### config.mk
export PLATFORM = ihp-sg13g2
export DESIGN_NAME = fx_bus_master
export DESIGN_NICKNAME = d
export VERILOG_FILES = /design/src/rtl/fx_bus_master.sv
export SDC_FILE = /design/constraint.sdc
export NUM_CORES = 1
export LEC_CHECK = 0
export BUFFER_PORTS_ARGS = -buffer_cell sg13g2_buf_4
export CORE_ASPECT_RATIO = 1.2
export CORE_MARGIN = 24
export CORE_UTILIZATION = 50
export DETAILED_ROUTE_END_ITERATION = 8
export GPL_TIMING_DRIVEN = 0
export PLACE_DENSITY = 0.81
export SLEW_MARGIN = 20
export SYNTH_ARGS = -nofsm -noshare
export SYNTH_HDL_FRONTEND = slang
export SYNTH_SLANG_ARGS = --single-unit
### constraint.sdc
create_clock -name clk_sys -period 3.65 [get_ports clk_sys]
set_input_delay 0.365 -clock clk_sys [delete_from_list [all_inputs] [get_ports clk_sys]]
set_output_delay 0.365 -clock clk_sys [all_outputs]
set_load 0.03 [all_outputs]
### src/rtl/fx_bus_master.sv
// Host byte-stream command parser driving single-cycle fx register bus writes and reads.
// Read data is returned one byte per transaction on the response stream.
module fx_bus_master #(
    parameter int unsigned RD_LAT = 1
) (
    input  logic        clk_sys,
    input  logic        rst,
    input  logic [7:0]  cmd_data,
    input  logic        cmd_vld,
    output logic        cmd_rdy,
    output logic [7:0]  rsp_data,
    output logic        rsp_vld,
    input  logic        rsp_rdy,
    output logic [21:0] fx_waddr,
    output logic        fx_wr,
    output logic [7:0]  fx_data,
    output logic [21:0] fx_raddr,
    output logic        fx_rd,
    input  logic [7:0]  fx_q,
    output logic        busy,
    output logic        err_cmd
);

    localparam int unsigned ADDR_W = 22;
    localparam int unsigned CNT_W  = 9;
    localparam int unsigned LAT_W  = 2;
    localparam logic [7:0]  OP_WR  = 8'h01;
    localparam logic [7:0]  OP_RD  = 8'h02;

    typedef enum logic [3:0] {
        S_IDLE, S_ADR2, S_ADR1, S_ADR0, S_LEN, S_WDAT, S_WR, S_RD, S_RWAIT, S_RSP
    } state_t;

    state_t              r_state;
    logic [ADDR_W-1:0]   r_addr;
    logic [CNT_W-1:0]    r_cnt;
    logic [LAT_W-1:0]    r_lat;
    logic                r_is_wr;
    logic                r_cmd_rdy;
    logic [7:0]          r_rsp_data;
    logic                r_rsp_vld;
    logic [ADDR_W-1:0]   r_fx_waddr;
    logic                r_fx_wr;
    logic [7:0]          r_fx_data;
    logic [ADDR_W-1:0]   r_fx_raddr;
    logic                r_fx_rd;
    logic                r_busy;
    logic                r_err;

    logic                w_acc;
    logic                w_last;
    logic [ADDR_W-1:0]   w_addr_inc;

    assign w_acc      = cmd_vld & r_cmd_rdy;
    assign w_last     = (r_cnt == CNT_W'(1));
    // Increment wraps inside the device's 64K window; the device id is fixed.
    assign w_addr_inc = {r_addr[21:16], r_addr[15:0] + 16'd1};

    always_ff @(posedge clk_sys) begin
        if (rst) begin
            r_state    <= S_IDLE;
            r_addr     <= '0;
            r_cnt      <= '0;
            r_lat      <= '0;
            r_is_wr    <= 1'b0;
            r_cmd_rdy  <= 1'b1;
            r_rsp_data <= 8'h00;
            r_rsp_vld  <= 1'b0;
            r_fx_waddr <= '0;
            r_fx_wr    <= 1'b0;
            r_fx_data  <= 8'h00;
            r_fx_raddr <= '0;
            r_fx_rd    <= 1'b0;
            r_busy     <= 1'b0;
            r_err      <= 1'b0;
        end else begin
            r_fx_wr <= 1'b0;
            r_fx_rd <= 1'b0;
            r_err   <= 1'b0;
            case (r_state)
                S_IDLE: if (w_acc) begin
                    if (cmd_data == OP_WR || cmd_data == OP_RD) begin
                        r_is_wr <= (cmd_data == OP_WR);
                        r_busy  <= 1'b1;
                        r_state <= S_ADR2;
                    end else begin
                        r_err   <= 1'b1;
                    end
                end
                S_ADR2: if (w_acc) begin
                    r_addr[21:16] <= cmd_data[5:0];
                    r_state       <= S_ADR1;
                end
                S_ADR1: if (w_acc) begin
                    r_addr[15:8] <= cmd_data;
                    r_state      <= S_ADR0;
                end
                S_ADR0: if (w_acc) begin
                    r_addr[7:0] <= cmd_data;
                    r_state     <= S_LEN;
                end
                S_LEN: if (w_acc) begin
                    r_cnt <= CNT_W'(cmd_data) + CNT_W'(1);
                    if (r_is_wr) begin
                        r_state    <= S_WDAT;
                    end else begin
                        r_fx_rd    <= 1'b1;
                        r_fx_raddr <= r_addr;
                        r_cmd_rdy  <= 1'b0;
                        r_state    <= S_RD;
                    end
                end
                S_WDAT: if (w_acc) begin
                    r_fx_wr    <= 1'b1;
                    r_fx_waddr <= r_addr;
                    r_fx_data  <= cmd_data;
                    r_cmd_rdy  <= 1'b0;
                    r_state    <= S_WR;
                end
                S_WR: begin
                    r_addr    <= w_addr_inc;
                    r_cnt     <= r_cnt - CNT_W'(1);
                    r_cmd_rdy <= 1'b1;
                    if (w_last) begin
                        r_busy  <= 1'b0;
                        r_state <= S_IDLE;
                    end else begin
                        r_state <= S_WDAT;
                    end
                end
                S_RD: begin
                    r_lat   <= '0;
                    r_state <= S_RWAIT;
                end
                S_RWAIT: begin
                    if (r_lat == LAT_W'(RD_LAT - 1)) begin
                        r_rsp_data <= fx_q;
                        r_rsp_vld  <= 1'b1;
                        r_state    <= S_RSP;
                    end else begin
                        r_lat <= r_lat + LAT_W'(1);
                    end
                end
                S_RSP: if (rsp_rdy) begin
                    r_rsp_vld <= 1'b0;
                    r_addr    <= w_addr_inc;
                    r_cnt     <= r_cnt - CNT_W'(1);
                    if (w_last) begin
                        r_busy    <= 1'b0;
                        r_cmd_rdy <= 1'b1;
                        r_state   <= S_IDLE;
                    end else begin
                        r_fx_rd    <= 1'b1;
                        r_fx_raddr <= w_addr_inc;
                        r_state    <= S_RD;
                    end
                end
                default: begin
                    r_busy    <= 1'b0;
                    r_cmd_rdy <= 1'b1;
                    r_rsp_vld <= 1'b0;
                    r_state   <= S_IDLE;
                end
            endcase
        end
    end

    assign cmd_rdy  = r_cmd_rdy;
    assign rsp_data = r_rsp_data;
    assign rsp_vld  = r_rsp_vld;
    assign fx_waddr = r_fx_waddr;
    assign fx_wr    = r_fx_wr;
    assign fx_data  = r_fx_data;
    assign fx_raddr = r_fx_raddr;
    assign fx_rd    = r_fx_rd;
    assign busy     = r_busy;
    assign err_cmd  = r_err;

endmodule

==> results of run 1 <==
-- flip-flops by register name, summed over array words and instances (netlist names) --
signal,count
r_is_wr,1
r_cnt,9
fx_data,8
busy,1
r_lat,2
rsp_data,8
r_addr,22
rsp_vld,1
r_state,4
fx_waddr,22
cmd_rdy,1
fx_raddr,22
fx_rd,1
fx_wr,1
err_cmd,1
-- cell usage after synthesis, types with 8 or more instances --
| master | n |
|---|---|
| a21o_1 | 8 |
| a21oi_1 | 112 |
| and2_1 | 15 |
| buf_1 | 30 |
| buf_2 | 25 |
| buf_4 | 8 |
| buf_8 | 12 |
| dfrbpq_1 | 104 |
| inv_1 | 15 |
| nand2_1 | 117 |
| nand3_1 | 26 |
| nand4_1 | 12 |
| nor2_1 | 40 |
| nor3_1 | 24 |
| nor4_2 | 10 |
| o21ai_1 | 61 |
| xnor2_1 | 13 |
-- cell usage in the layout (no fill, tap or decap), drive strengths merged --
master and n:
buf 220, nand2 117, a21oi 114, dfrbpq 104, tiehi 104, o21ai 61
nor2 43, nor3 27, nand3 26, inv 23, nor4 17, and2 15
xnor2 13, nand4 12, a21o 8, nor2b 8, and3 8, nand2b 8
xor2 7, a221oi 7, or3 7, or2 6, and4 6, or4 3
mux2 3, a22oi 2, nand3b 2
-- area by class of cell --
cell class	count	area (um^2)
plain buffers	77	934
clock buffers	17	749
clock inverters	8	43.5
fillers	1101	7450
inverters	15	81.6
multi-input cells	520	4960
flip-flops and latches	104	5090
tie cells	104	755
repair buffers	126	1500
-- metrics by stage --
stage | utilization | hold WS, ps | worst slack (ps) | cells | area (um^2)
6_report | 0.654 | 233 | 1600 | 971 | 14100
5_1_grt | 0.654 | 196 | 1470 | 971 | 14100
4_1_cts | 0.654 | 221 | 1670 | 971 | 14100
3_5_place_dp | 0.618 | 283 | 1710 | 946 | 13300
3_3_place_gp | 0.602 | 282 | 2100 | 900 | 13000
2_1_floorplan | - | 283 | 2320 | 820 | 11800
-- cells by family after synthesis --
logic type                after synthesis  share of synthesized area
other                                   1                   0.000655
AOI/OAI and AO/OA                     192                      0.165
and+or+nand+nor                       305                      0.252
buffers and inverters                  92                     0.0917
muxes                                   3                    0.00491
DFF                                   104                      0.460
xor gates and xnor gates               20                     0.0262
-- power by group through the flow --
stage | sequential (uW) | clock (uW) | combinational [uW]
6_report | 1720 | 1010 | 810
2_1_floorplan | 1760 | 0 | 511
3_5_place_dp | 1730 | 0 | 791
5_1_grt | 1720 | 1060 | 884
4_1_cts | 1720 | 1020 | 797
3_3_place_gp | 1730 | 0 | 742
-- worst max-delay path by stage --
stage                start         end  slack (ps)  depth (start not counted)
6_report         r_addr[0]   r_addr[7]        1600                         11
5_1_grt          r_addr[0]   r_addr[7]        1470                         11
4_1_cts          r_addr[0]   r_addr[7]        1670                         11
2_1_floorplan  cmd_data[4]     cmd_rdy        2320                          7
3_5_place_dp     r_addr[0]  r_addr[14]        1710                         11
3_3_place_gp   cmd_data[0]     cmd_rdy        2100                          7
-- worst max-delay path, cell delays in order, from the launching register on --
cell	delay, ps
dfrbpq_1	210
buf_16	90
buf_1	160
and3_2	190
buf_8	70
buf_1	160
nand4_1	290
buf_4	160
buf_1	190
nor3_1	200
o21ai_1	110
a21oi_1	80
-- routing by layer --
metal | GRT usage | share of wire | vias up
Metal3 | 0.132 | 0.42 | 287
Metal4 | 0.00505 | 0.069 | 0
Metal2 | 0.237 | 0.52 | 2679
Metal5 | 0 | 0 | -
Metal1 | - | - | 2946
==> run metrics, run 1 <==
status finished, violations left; failing checks fanout limit; Post-Synthesis Cells 717; reg2reg end r_addr[7]; n_taps 0; clk sinks 104; htree depth 4; Metal2 WL 13400 um; Die Y 211 um; final setup fails 0; Final Hold Fails 0; pwr dens 250 nW/um^2; Max-Cap Viols 0; antenna diode count 0; final worst-path cycle share 0.561; Synth cell types 38; CTS buffer count 17; CTS max path bufs 2; DR vias just under 6000; type of origin of the critical path flip-flop; Combinational Power Share 0.229; DR pass1 iterations 5; fraction of layout cells with a size suffix above 1 0.170; Area Growth Syn to Fin 27.4%; HP Start fx_q[3]; RR Startpoint r_addr[0]; part of the power in registers 0.486; Area contributors post-synth dfrbpq_1 46%, a21oi_1 9.2%, nand2_1 7.7%; Worst Hold Class primary input to flip-flop; Clock Latency Late Sink around 300 ps; switching share of power 0.247; TNS Setup 0 ps; I/O pin count 86; worst r2r path cells 11; part of the power in the clock network 0.284; Tmin final 2050 ps; Crit Path Max Fanout 8; grt ovf 0; clk slew on worst S/H paths 30 ps; CP Class flip-flop to flip-flop; post-synthesis register bit count roughly 100; Routed Antenna Nets 0; Post-CTS Hold Fix Bufs 0; Leak 0.554 uW; core area 21600 um^2; Seq/Total Area, Yosys 0.460; WP data required around 3800 ps; Slew headroom 0.858; slew of the pin with the lowest slew margin 356 ps; number of core rows 42; die area just under 40000 um^2; Hold EP rsp_data[3]; Synth Warn # 1; cts repair resizes 0; Sw Pwr just under 900 uW; Yosys top cell by area dfrbpq_1; share of the synthesized area in the top cell type 0.460; vias per inst 6.09; Layout Nets about 1000; RSZ-0062 raised after global routing no; initial core utilization 0.514; clk_skew approximately 11 ps; GRT Total Usage 0.0906; cell area after synthesis ~11000 um^2; Tot Pwr 3530 uW; fmax about 490 MHz; CTS tree built; max-fanout violation count 1; vias in the first global route 5714; Crit. End Element flip-flop; dpl hpwl 20400 um; Die W 184 um; initial antenna violation count 0; FF-to-FF setup slack 1600 ps; Metal4 Wirelength 1780 um; post-CTS setup buffer count 0; first-pass GRT wire length between 40000 and 50000 um; routed wl Metal3 10800 um; Peak VDD IR around 3.6 mV; clock tree root buffer cell buf_8; Main synth FF type dfrbpq_1; drt drc 0; port bufs 80; Total Routed Length 26000 um; Syn Area/Cell around 15 um^2; largest net degree at the start of global routing 17; Cell Int Power 2660 uW; initial drt markers 450; final slew viol count 0; routed len/inst around 27 um; Worst EP arrival 2210 ps; hold path cells 3; GP Congestion between 0.5 and 0.6
Note: power is estimated with default switching activity, not from simulation.
==> run 2: changes to the inputs <==
Settings changed: ABC_AREA from default to 1, PLACE_DENSITY 0.81 to 0.85.
Clock period 3.65 ns to 1.8 ns, I/O delays scaled along.
==> run 2 against run 1 <==
Net effect:
- flip-flop and latch count did not move
- combinational power rose by 72%
- the run still ends with fanout limit unresolved
- critical path depth fell by 1
==> run metrics, run 2 <==
GRT Total Usage 0.0843 (was 0.0906); hold path cells 3 (unchanged); Routed Antenna Nets 0 (unchanged); WP data required 1980 ps (was 3810 ps); Peak VDD IR 9.57 mV (was 3.57 mV); post-layout util 0.688 (was 0.654); Max-Cap Viols 0 (unchanged); Slew headroom 0.876 (was 0.858); final worst-path cycle share 0.975 (was 0.561); Metal2 Usage GRT 0.236 (was 0.237); Post-Synthesis Cells 651 (was 717); largest net degree at the start of global routing 17 (unchanged); DR vias 5231 (was 5912); Die W 174 um (was 184 um); final setup fails 0 (unchanged); fmax 570 MHz (was 488 MHz); post-synthesis register bit count 104 (unchanged); RR Startpoint r_addr[0] (unchanged); Worst Hold Class primary input to flip-flop (unchanged); Crit. End Element flip-flop (unchanged); most frequent cells in the layout 118 x a21oi_1, 110 x inv_1, 104 x tiehi (was 117 x nand2_1, 112 x a21oi_1, 104 x dfrbpq_1, 104 x tiehi, 88 x buf_4); core area 18600 um^2 (was 21600 um^2); HP Start fx_q[2] (was fx_q[3]); Seq/Total Area, Yosys 0.531 (was 0.460); dpl hpwl 17400 um (was 20400 um); Worst EP arrival 1930 ps (was 2210 ps); Total Routed Length 22300 um (was 26000 um); CTS max path bufs 2 (unchanged); cell with the most instances after synthesis a21oi_1 (was nand2_1); share of the synthesized area in the top cell type 0.531 (was 0.460); failing checks fanout limit (unchanged); vias in the first global route 4886 (was 5714); clock tree root buffer cell buf_8 (unchanged); pwr dens 564 nW/um^2 (was 250 nW/um^2); GR Util Metal4 0 (was 0.00505); Layout Nets 922 (was 985); n_taps 0 (unchanged); CP Class flip-flop to flip-flop (unchanged); antenna diode count 0 (unchanged); Synth top cells by count 119 x a21oi_1, 104 x dfrbpq_1, 104 x inv_1 (was 117 x nand2_1, 112 x a21oi_1, 104 x dfrbpq_1); type of origin of the critical path flip-flop (unchanged); fraction of layout cells with a size suffix above 1 0.145 (was 0.170); Die Y 200 um (was 211 um); reg2reg end r_addr[15] (was r_addr[7]); CTS tree built (unchanged); FF-to-FF setup slack 40 ps (was 1600 ps); Syn Area/Cell 14.7 um^2 (was 15.4 um^2); initial antenna violation count 0 (unchanged); Tmin final 1760 ps (was 2050 ps); Main synth FF type dfrbpq_1 (unchanged); cell area after synthesis 9590 um^2 (was 11100 um^2); drt drc 0 (unchanged); GP Congestion 0.497 (was 0.529); die area 34800 um^2 (was 38800 um^2); Finished Cell Area 12800 um^2 (was 14100 um^2); vias per inst 5.76 (was 6.09); clk slew on worst S/H paths 30 ps (about the same); Area Growth Syn to Fin 33.5% (was 27.4%); Clock Latency Late Sink 310 ps (was 300 ps); Hold EP rsp_data[2] (was rsp_data[3]); area post-placement 11800 um^2 (was 13300 um^2); worst r2r path cells 10 (was 11); Area contributors post-synth dfrbpq_1 53%, a21oi_1 11%, o21ai_1 9.5% (was dfrbpq_1 46%, a21oi_1 9.2%, nand2_1 7.7%); GR peak layer Metal2 (unchanged); status finished, violations left (unchanged); clk_skew 20.4 ps (was 10.7 ps); Crit Path Max Fanout 5 (was 8); number of core rows 39 (was 42); routed len/inst 24.5 um (was 26.7 um); Final Hold Fails 0 (unchanged); Leak 0.452 uW (was 0.554 uW); Critical Path Source r_addr[0] (unchanged); initial core utilization 0.515 (was 0.514); Yosys top cell by area dfrbpq_1 (unchanged); slew of the pin with the lowest slew margin 311 ps (was 356 ps); grt ovf 0 (unchanged); most common cell after layout, fill and taps aside a21oi_1 (was nand2_1); max-fanout violation count 1 (unchanged); routing usage on Metal3 0.116 (was 0.132); Synth Warn # 1 (unchanged); final slew viol count 0 (unchanged); htree depth 4 (unchanged); initial drt markers 389 (was 450); I/O pin count 86 (unchanged); first-pass GRT wire length 33100 um (was 40000 um); CTS buffer count 17 (unchanged); port bufs 82 (was 80); clk sinks 104 (unchanged); DR pass1 iterations 5 (unchanged); Synth cell types 26 (was 38)
run 2: stage by stage:
step	hold WS [ps]	setup TNS, ps	worst slack [ps]	std cells	power [uW]
4_1_cts	29.6	0	4.56	896	7190
3_5_place_dp	281	-2510	-195	869	5150
3_3_place_gp	278	-41.2	-24.4	836	5090
2_1_floorplan	280	0	248	754	4660
5_1_grt	1.37	-123	-28.1	908	7500
6_report	40.4	0	44.9	908	7220
run 2: power breakdown:
part / switching (uW) / internal (uW)
sequential: 185 / 3630
combinational: 884 / 502
clock: 677 / 1340
run 2: layer usage:
layer | wire (um) | share of wire | vias to the layer above
Metal1 | - | - | 2640
Metal2 | 12300 | 0.55 | 2350
Metal3 | 8570 | 0.38 | 237
Metal4 | 1420 | 0.064 | 4
Metal5 | 26 | 0.0012 | -
run 2: worst max-delay path by stage:
stage | to | slack, ps | cells after the start
after floorplan | fx_raddr[14] | 250 | 9
after global placement | r_addr[14] | -20 | 9
after detailed placement | fx_raddr[12] | -190 | 14
after CTS | fx_raddr[20] | 5 | 14
after global routing | r_addr[15] | -30 | 10
final | r_addr[15] | 40 | 10
run 2: final cells by class:
cell class	instances	area, um^2
Multi-Input combinational cell	402	3650
Tie cell	104	755
Inverter	105	577
Timing Repair Buffer	129	1630
Buffer	39	305
Sequential cell	104	5100
Clock buffer	17	749
Fill cell	875	5810
Clock inverter	8	43.5
run 2: repair_timing:
item                                    CTS  global route
gates cloned                              0             0
pin swaps                                 2             3
gates resized for setup                  10            19
setup buffers                             2             6
hold buffers                              0             6
hold endpoints to repair                  0             6
endpoints found under the setup margin   29            45
run 2: cell families after synthesis:
group | Yosys count | synth area share
buffers and inverters | 144 | 0.0901
other | 1 | 0.000757
AND/OR/NAND/NOR | 158 | 0.134
XOR/XNOR | 13 | 0.0197
AO/OA/AOI/OAI | 231 | 0.224
flip-flops | 104 | 0.531
run 2: critical path: stages, from the launching register on:
cell and delay, ps:
dfrbpq_1 260, nand2_2 110, nor3_2 180, nand4_1 190, nor3_2 180, nand4_1 200, nor3_2 170, nand2_1 100
nand2_1 70, nand3_1 100, a21oi_1 90
==> run 3: changes to the inputs <==
Settings changed: CORE_MARGIN 24 to 35, HOLD_SLACK_MARGIN from default to 0.1.
==> run 3 against run 2 <==
Net effect:
- the run still ends with fanout limit unresolved
- highest routed layer unchanged
- clock-buffer cell count unchanged
- wire length grew 6.9%
- critical path depth is the same
- first-iteration DRC count increased by 4.1%
- die area grew 25%
- combinational power is essentially flat
==> run metrics, run 3 (synthesis results as in run 2) <==
hold path cells 3 (unchanged); n_taps 0 (unchanged); port bufs 82 (unchanged); slew of the pin with the lowest slew margin 355 ps (was 311 ps); vias in the first global route 5074 (was 4886); I/O pin count 86 (unchanged); CTS buffer count 17 (unchanged); failing checks fanout limit (unchanged); Area Growth Syn to Fin 34.9% (was 33.5%); vias per inst 5.78 (was 5.76); RR Startpoint r_addr[3] (was r_addr[0]); core area 18600 um^2 (unchanged); Max-Cap Viols 0 (unchanged); HP Start cmd_vld (was fx_q[2]); clk slew on worst S/H paths 30 ps (about the same); worst r2r path cells 10 (unchanged); pwr dens 561 nW/um^2 (was 564 nW/um^2); clk_skew 29.0 ps (was 20.4 ps); number of core rows 39 (unchanged); CTS tree built (unchanged); final setup fails 0 (unchanged); worst-path cell chain inv_1 -> nor3_2 -> nand4_1 -> nor3_2 -> nand4_1 -> buf_2 -> nor3_2 -> xor2_1 -> nand2_1 -> a21oi_1 (was nand2_2 -> nor3_2 -> nand4_1 -> nor3_2 -> nand4_1 -> nor3_2 -> nand2_1 -> nand2_1 -> nand3_1 -> a21oi_1); fmax 560 MHz (was 570 MHz); reg2reg end r_addr[14] (was r_addr[15]); max-fanout violation count 1 (unchanged); initial antenna violation count 0 (unchanged); routed len/inst 25.9 um (was 24.5 um); dpl hpwl 18500 um (was 17400 um); Hold EP err_cmd (was rsp_data[2]); Slew headroom 0.859 (was 0.876); final worst-path cycle share 0.991 (was 0.975); most common cell after layout, fill and taps aside a21oi_1 (unchanged); Top delay family on crit path simple AND/OR/NAND/NOR gates (unchanged); initial core utilization 0.515 (unchanged); CP Class flip-flop to flip-flop (unchanged); area post-placement 11800 um^2 (unchanged); Metal2 WL 13000 um (was 12300 um); CTS max path bufs 2 (unchanged); Crit. End Element flip-flop (unchanged); slowest stage delay, CP 220 ps (was 260 ps); FF-to-FF setup slack 20 ps (was 40 ps); Total Routed Length 23800 um (was 22300 um); Crit Path Max Fanout 4 (was 5); Worst Hold Class primary input to flip-flop (unchanged); WP data required 1980 ps (about the same); crit path max-delay cell type dfrbpq_1 (unchanged); first-pass GRT wire length 34800 um (was 33100 um); status finished, violations left (unchanged); Peak VDD IR 6.38 mV (was 9.57 mV); DR pass1 iterations 4 (was 5); type of origin of the critical path flip-flop (unchanged); Metal4 Wirelength 1740 um (was 1420 um); Layout Nets 934 (was 922); largest net degree at the start of global routing 17 (unchanged); CP Buf/Inv Count 2 (was 0); GP Congestion 0.497 (about the same); Die W 196 um (was 174 um); initial drt markers 405 (was 389); final slew viol count 0 (unchanged); Worst EP arrival 1970 ps (was 1930 ps); routed wl Metal3 9060 um (was 8570 um); most frequent cells in the layout 118 x a21oi_1, 109 x inv_1, 104 x tiehi (was 118 x a21oi_1, 110 x inv_1, 104 x tiehi); DR vias 5321 (was 5231); htree depth 4 (unchanged); Routed Antenna Nets 0 (unchanged); Most common cell on crit path nor3_2 (unchanged); clk sinks 104 (unchanged); clock tree root buffer cell buf_8 (unchanged); RSZ-0062 raised after global routing yes; Tmin final 1780 ps (was 1760 ps); grt ovf 0 (unchanged); Clock Latency Late Sink 310 ps (about the same); TNS Setup 0 ps (unchanged); fraction of layout cells with a size suffix above 1 0.145 (about the same); die area 43500 um^2 (was 34800 um^2); drt drc 0 (unchanged); Finished Cell Area 12900 um^2 (was 12800 um^2); antenna diode count 0 (unchanged); GRT Total Usage 0.0703 (was 0.0843); Leak 0.446 uW (was 0.452 uW); Final Hold Fails 0 (unchanged); Die Y 222 um (was 200 um)
run 3: cell count changes in the layout (fill, tap and decap cells not counted), moves of 2 or more:
cell	delta
buf_4	-2
dfrbpq_1	-2
dfrbpq_2	+2
buf_1	+9
dlygate4sd3_1	+5
run 3: cell type report:
| cell class | count | area (um^2) |
|---|---|---|
| Fill cell | 860 | 5680 |
| Sequential cell | 104 | 5100 |
| Multi-Input combinational cell | 402 | 3650 |
| Timing Repair Buffer | 141 | 1750 |
| Tie cell | 104 | 755 |
| Clock buffer | 17 | 749 |
| Inverter | 105 | 579 |
| Buffer | 39 | 301 |
| Clock inverter | 8 | 43.5 |
run 3: tightest hold or removal path, delay by kind of cell:
kind / cells / cell delay (ps)
simple gates: 2 / 140
buf+inv: 1 / 60
run 3: per-layer routing:
layer,vias up,GRT usage,part of all wire
Metal1,2668,-,-
Metal2,2386,0.191,0.55
Metal3,265,0.0995,0.38
Metal4,2,0.00130,0.073
Metal5,-,0,0.00025
run 3: through the flow:
stage | cells | util | hold slack (ps) | total power [uW] | worst slack [ps]
2_1_floorplan | 754 | - | 280 | 4660 | 248
3_3_place_gp | 836 | 0.619 | 279 | 5100 | -32.4
3_5_place_dp | 869 | 0.632 | 283 | 5170 | -181
4_1_cts | 905 | 0.684 | 105 | 7220 | 3.62
5_1_grt | 920 | 0.695 | 59.0 | 7540 | -128
6_report | 920 | 0.695 | 105 | 7250 | 15.6
run 3: worst max-delay path by stage:
stage / cells past startpoint / start / slack, ps / end
2_1_floorplan: 9 / r_addr[1] / 250 / fx_raddr[14]
3_3_place_gp: 12 / r_state[0] / -30 / r_addr[14]
3_5_place_dp: 13 / r_state[0] / -180 / r_addr[7]
4_1_cts: 14 / r_state[2] / 4 / fx_raddr[17]
5_1_grt: 14 / r_state[0] / -130 / r_cnt[2]
6_report: 10 / r_addr[3] / 20 / r_addr[14]
run 3: what timing repair did:
item | CTS | global route
setup endpoints to repair | 32 | 42
pin swaps | 2 | 6
gates resized for setup | 10 | 17
hold endpoints to repair | 8 | 3
cloned | 0 | 0
setup buffers | 3 | 12
hold buffers | 8 | 3
run 3: report_power, final:
| part | switching, uW | internal, uW |
|---|---|---|
| sequential | 181 | 3630 |
| combinational | 913 | 510 |
| clock | 671 | 1350 |
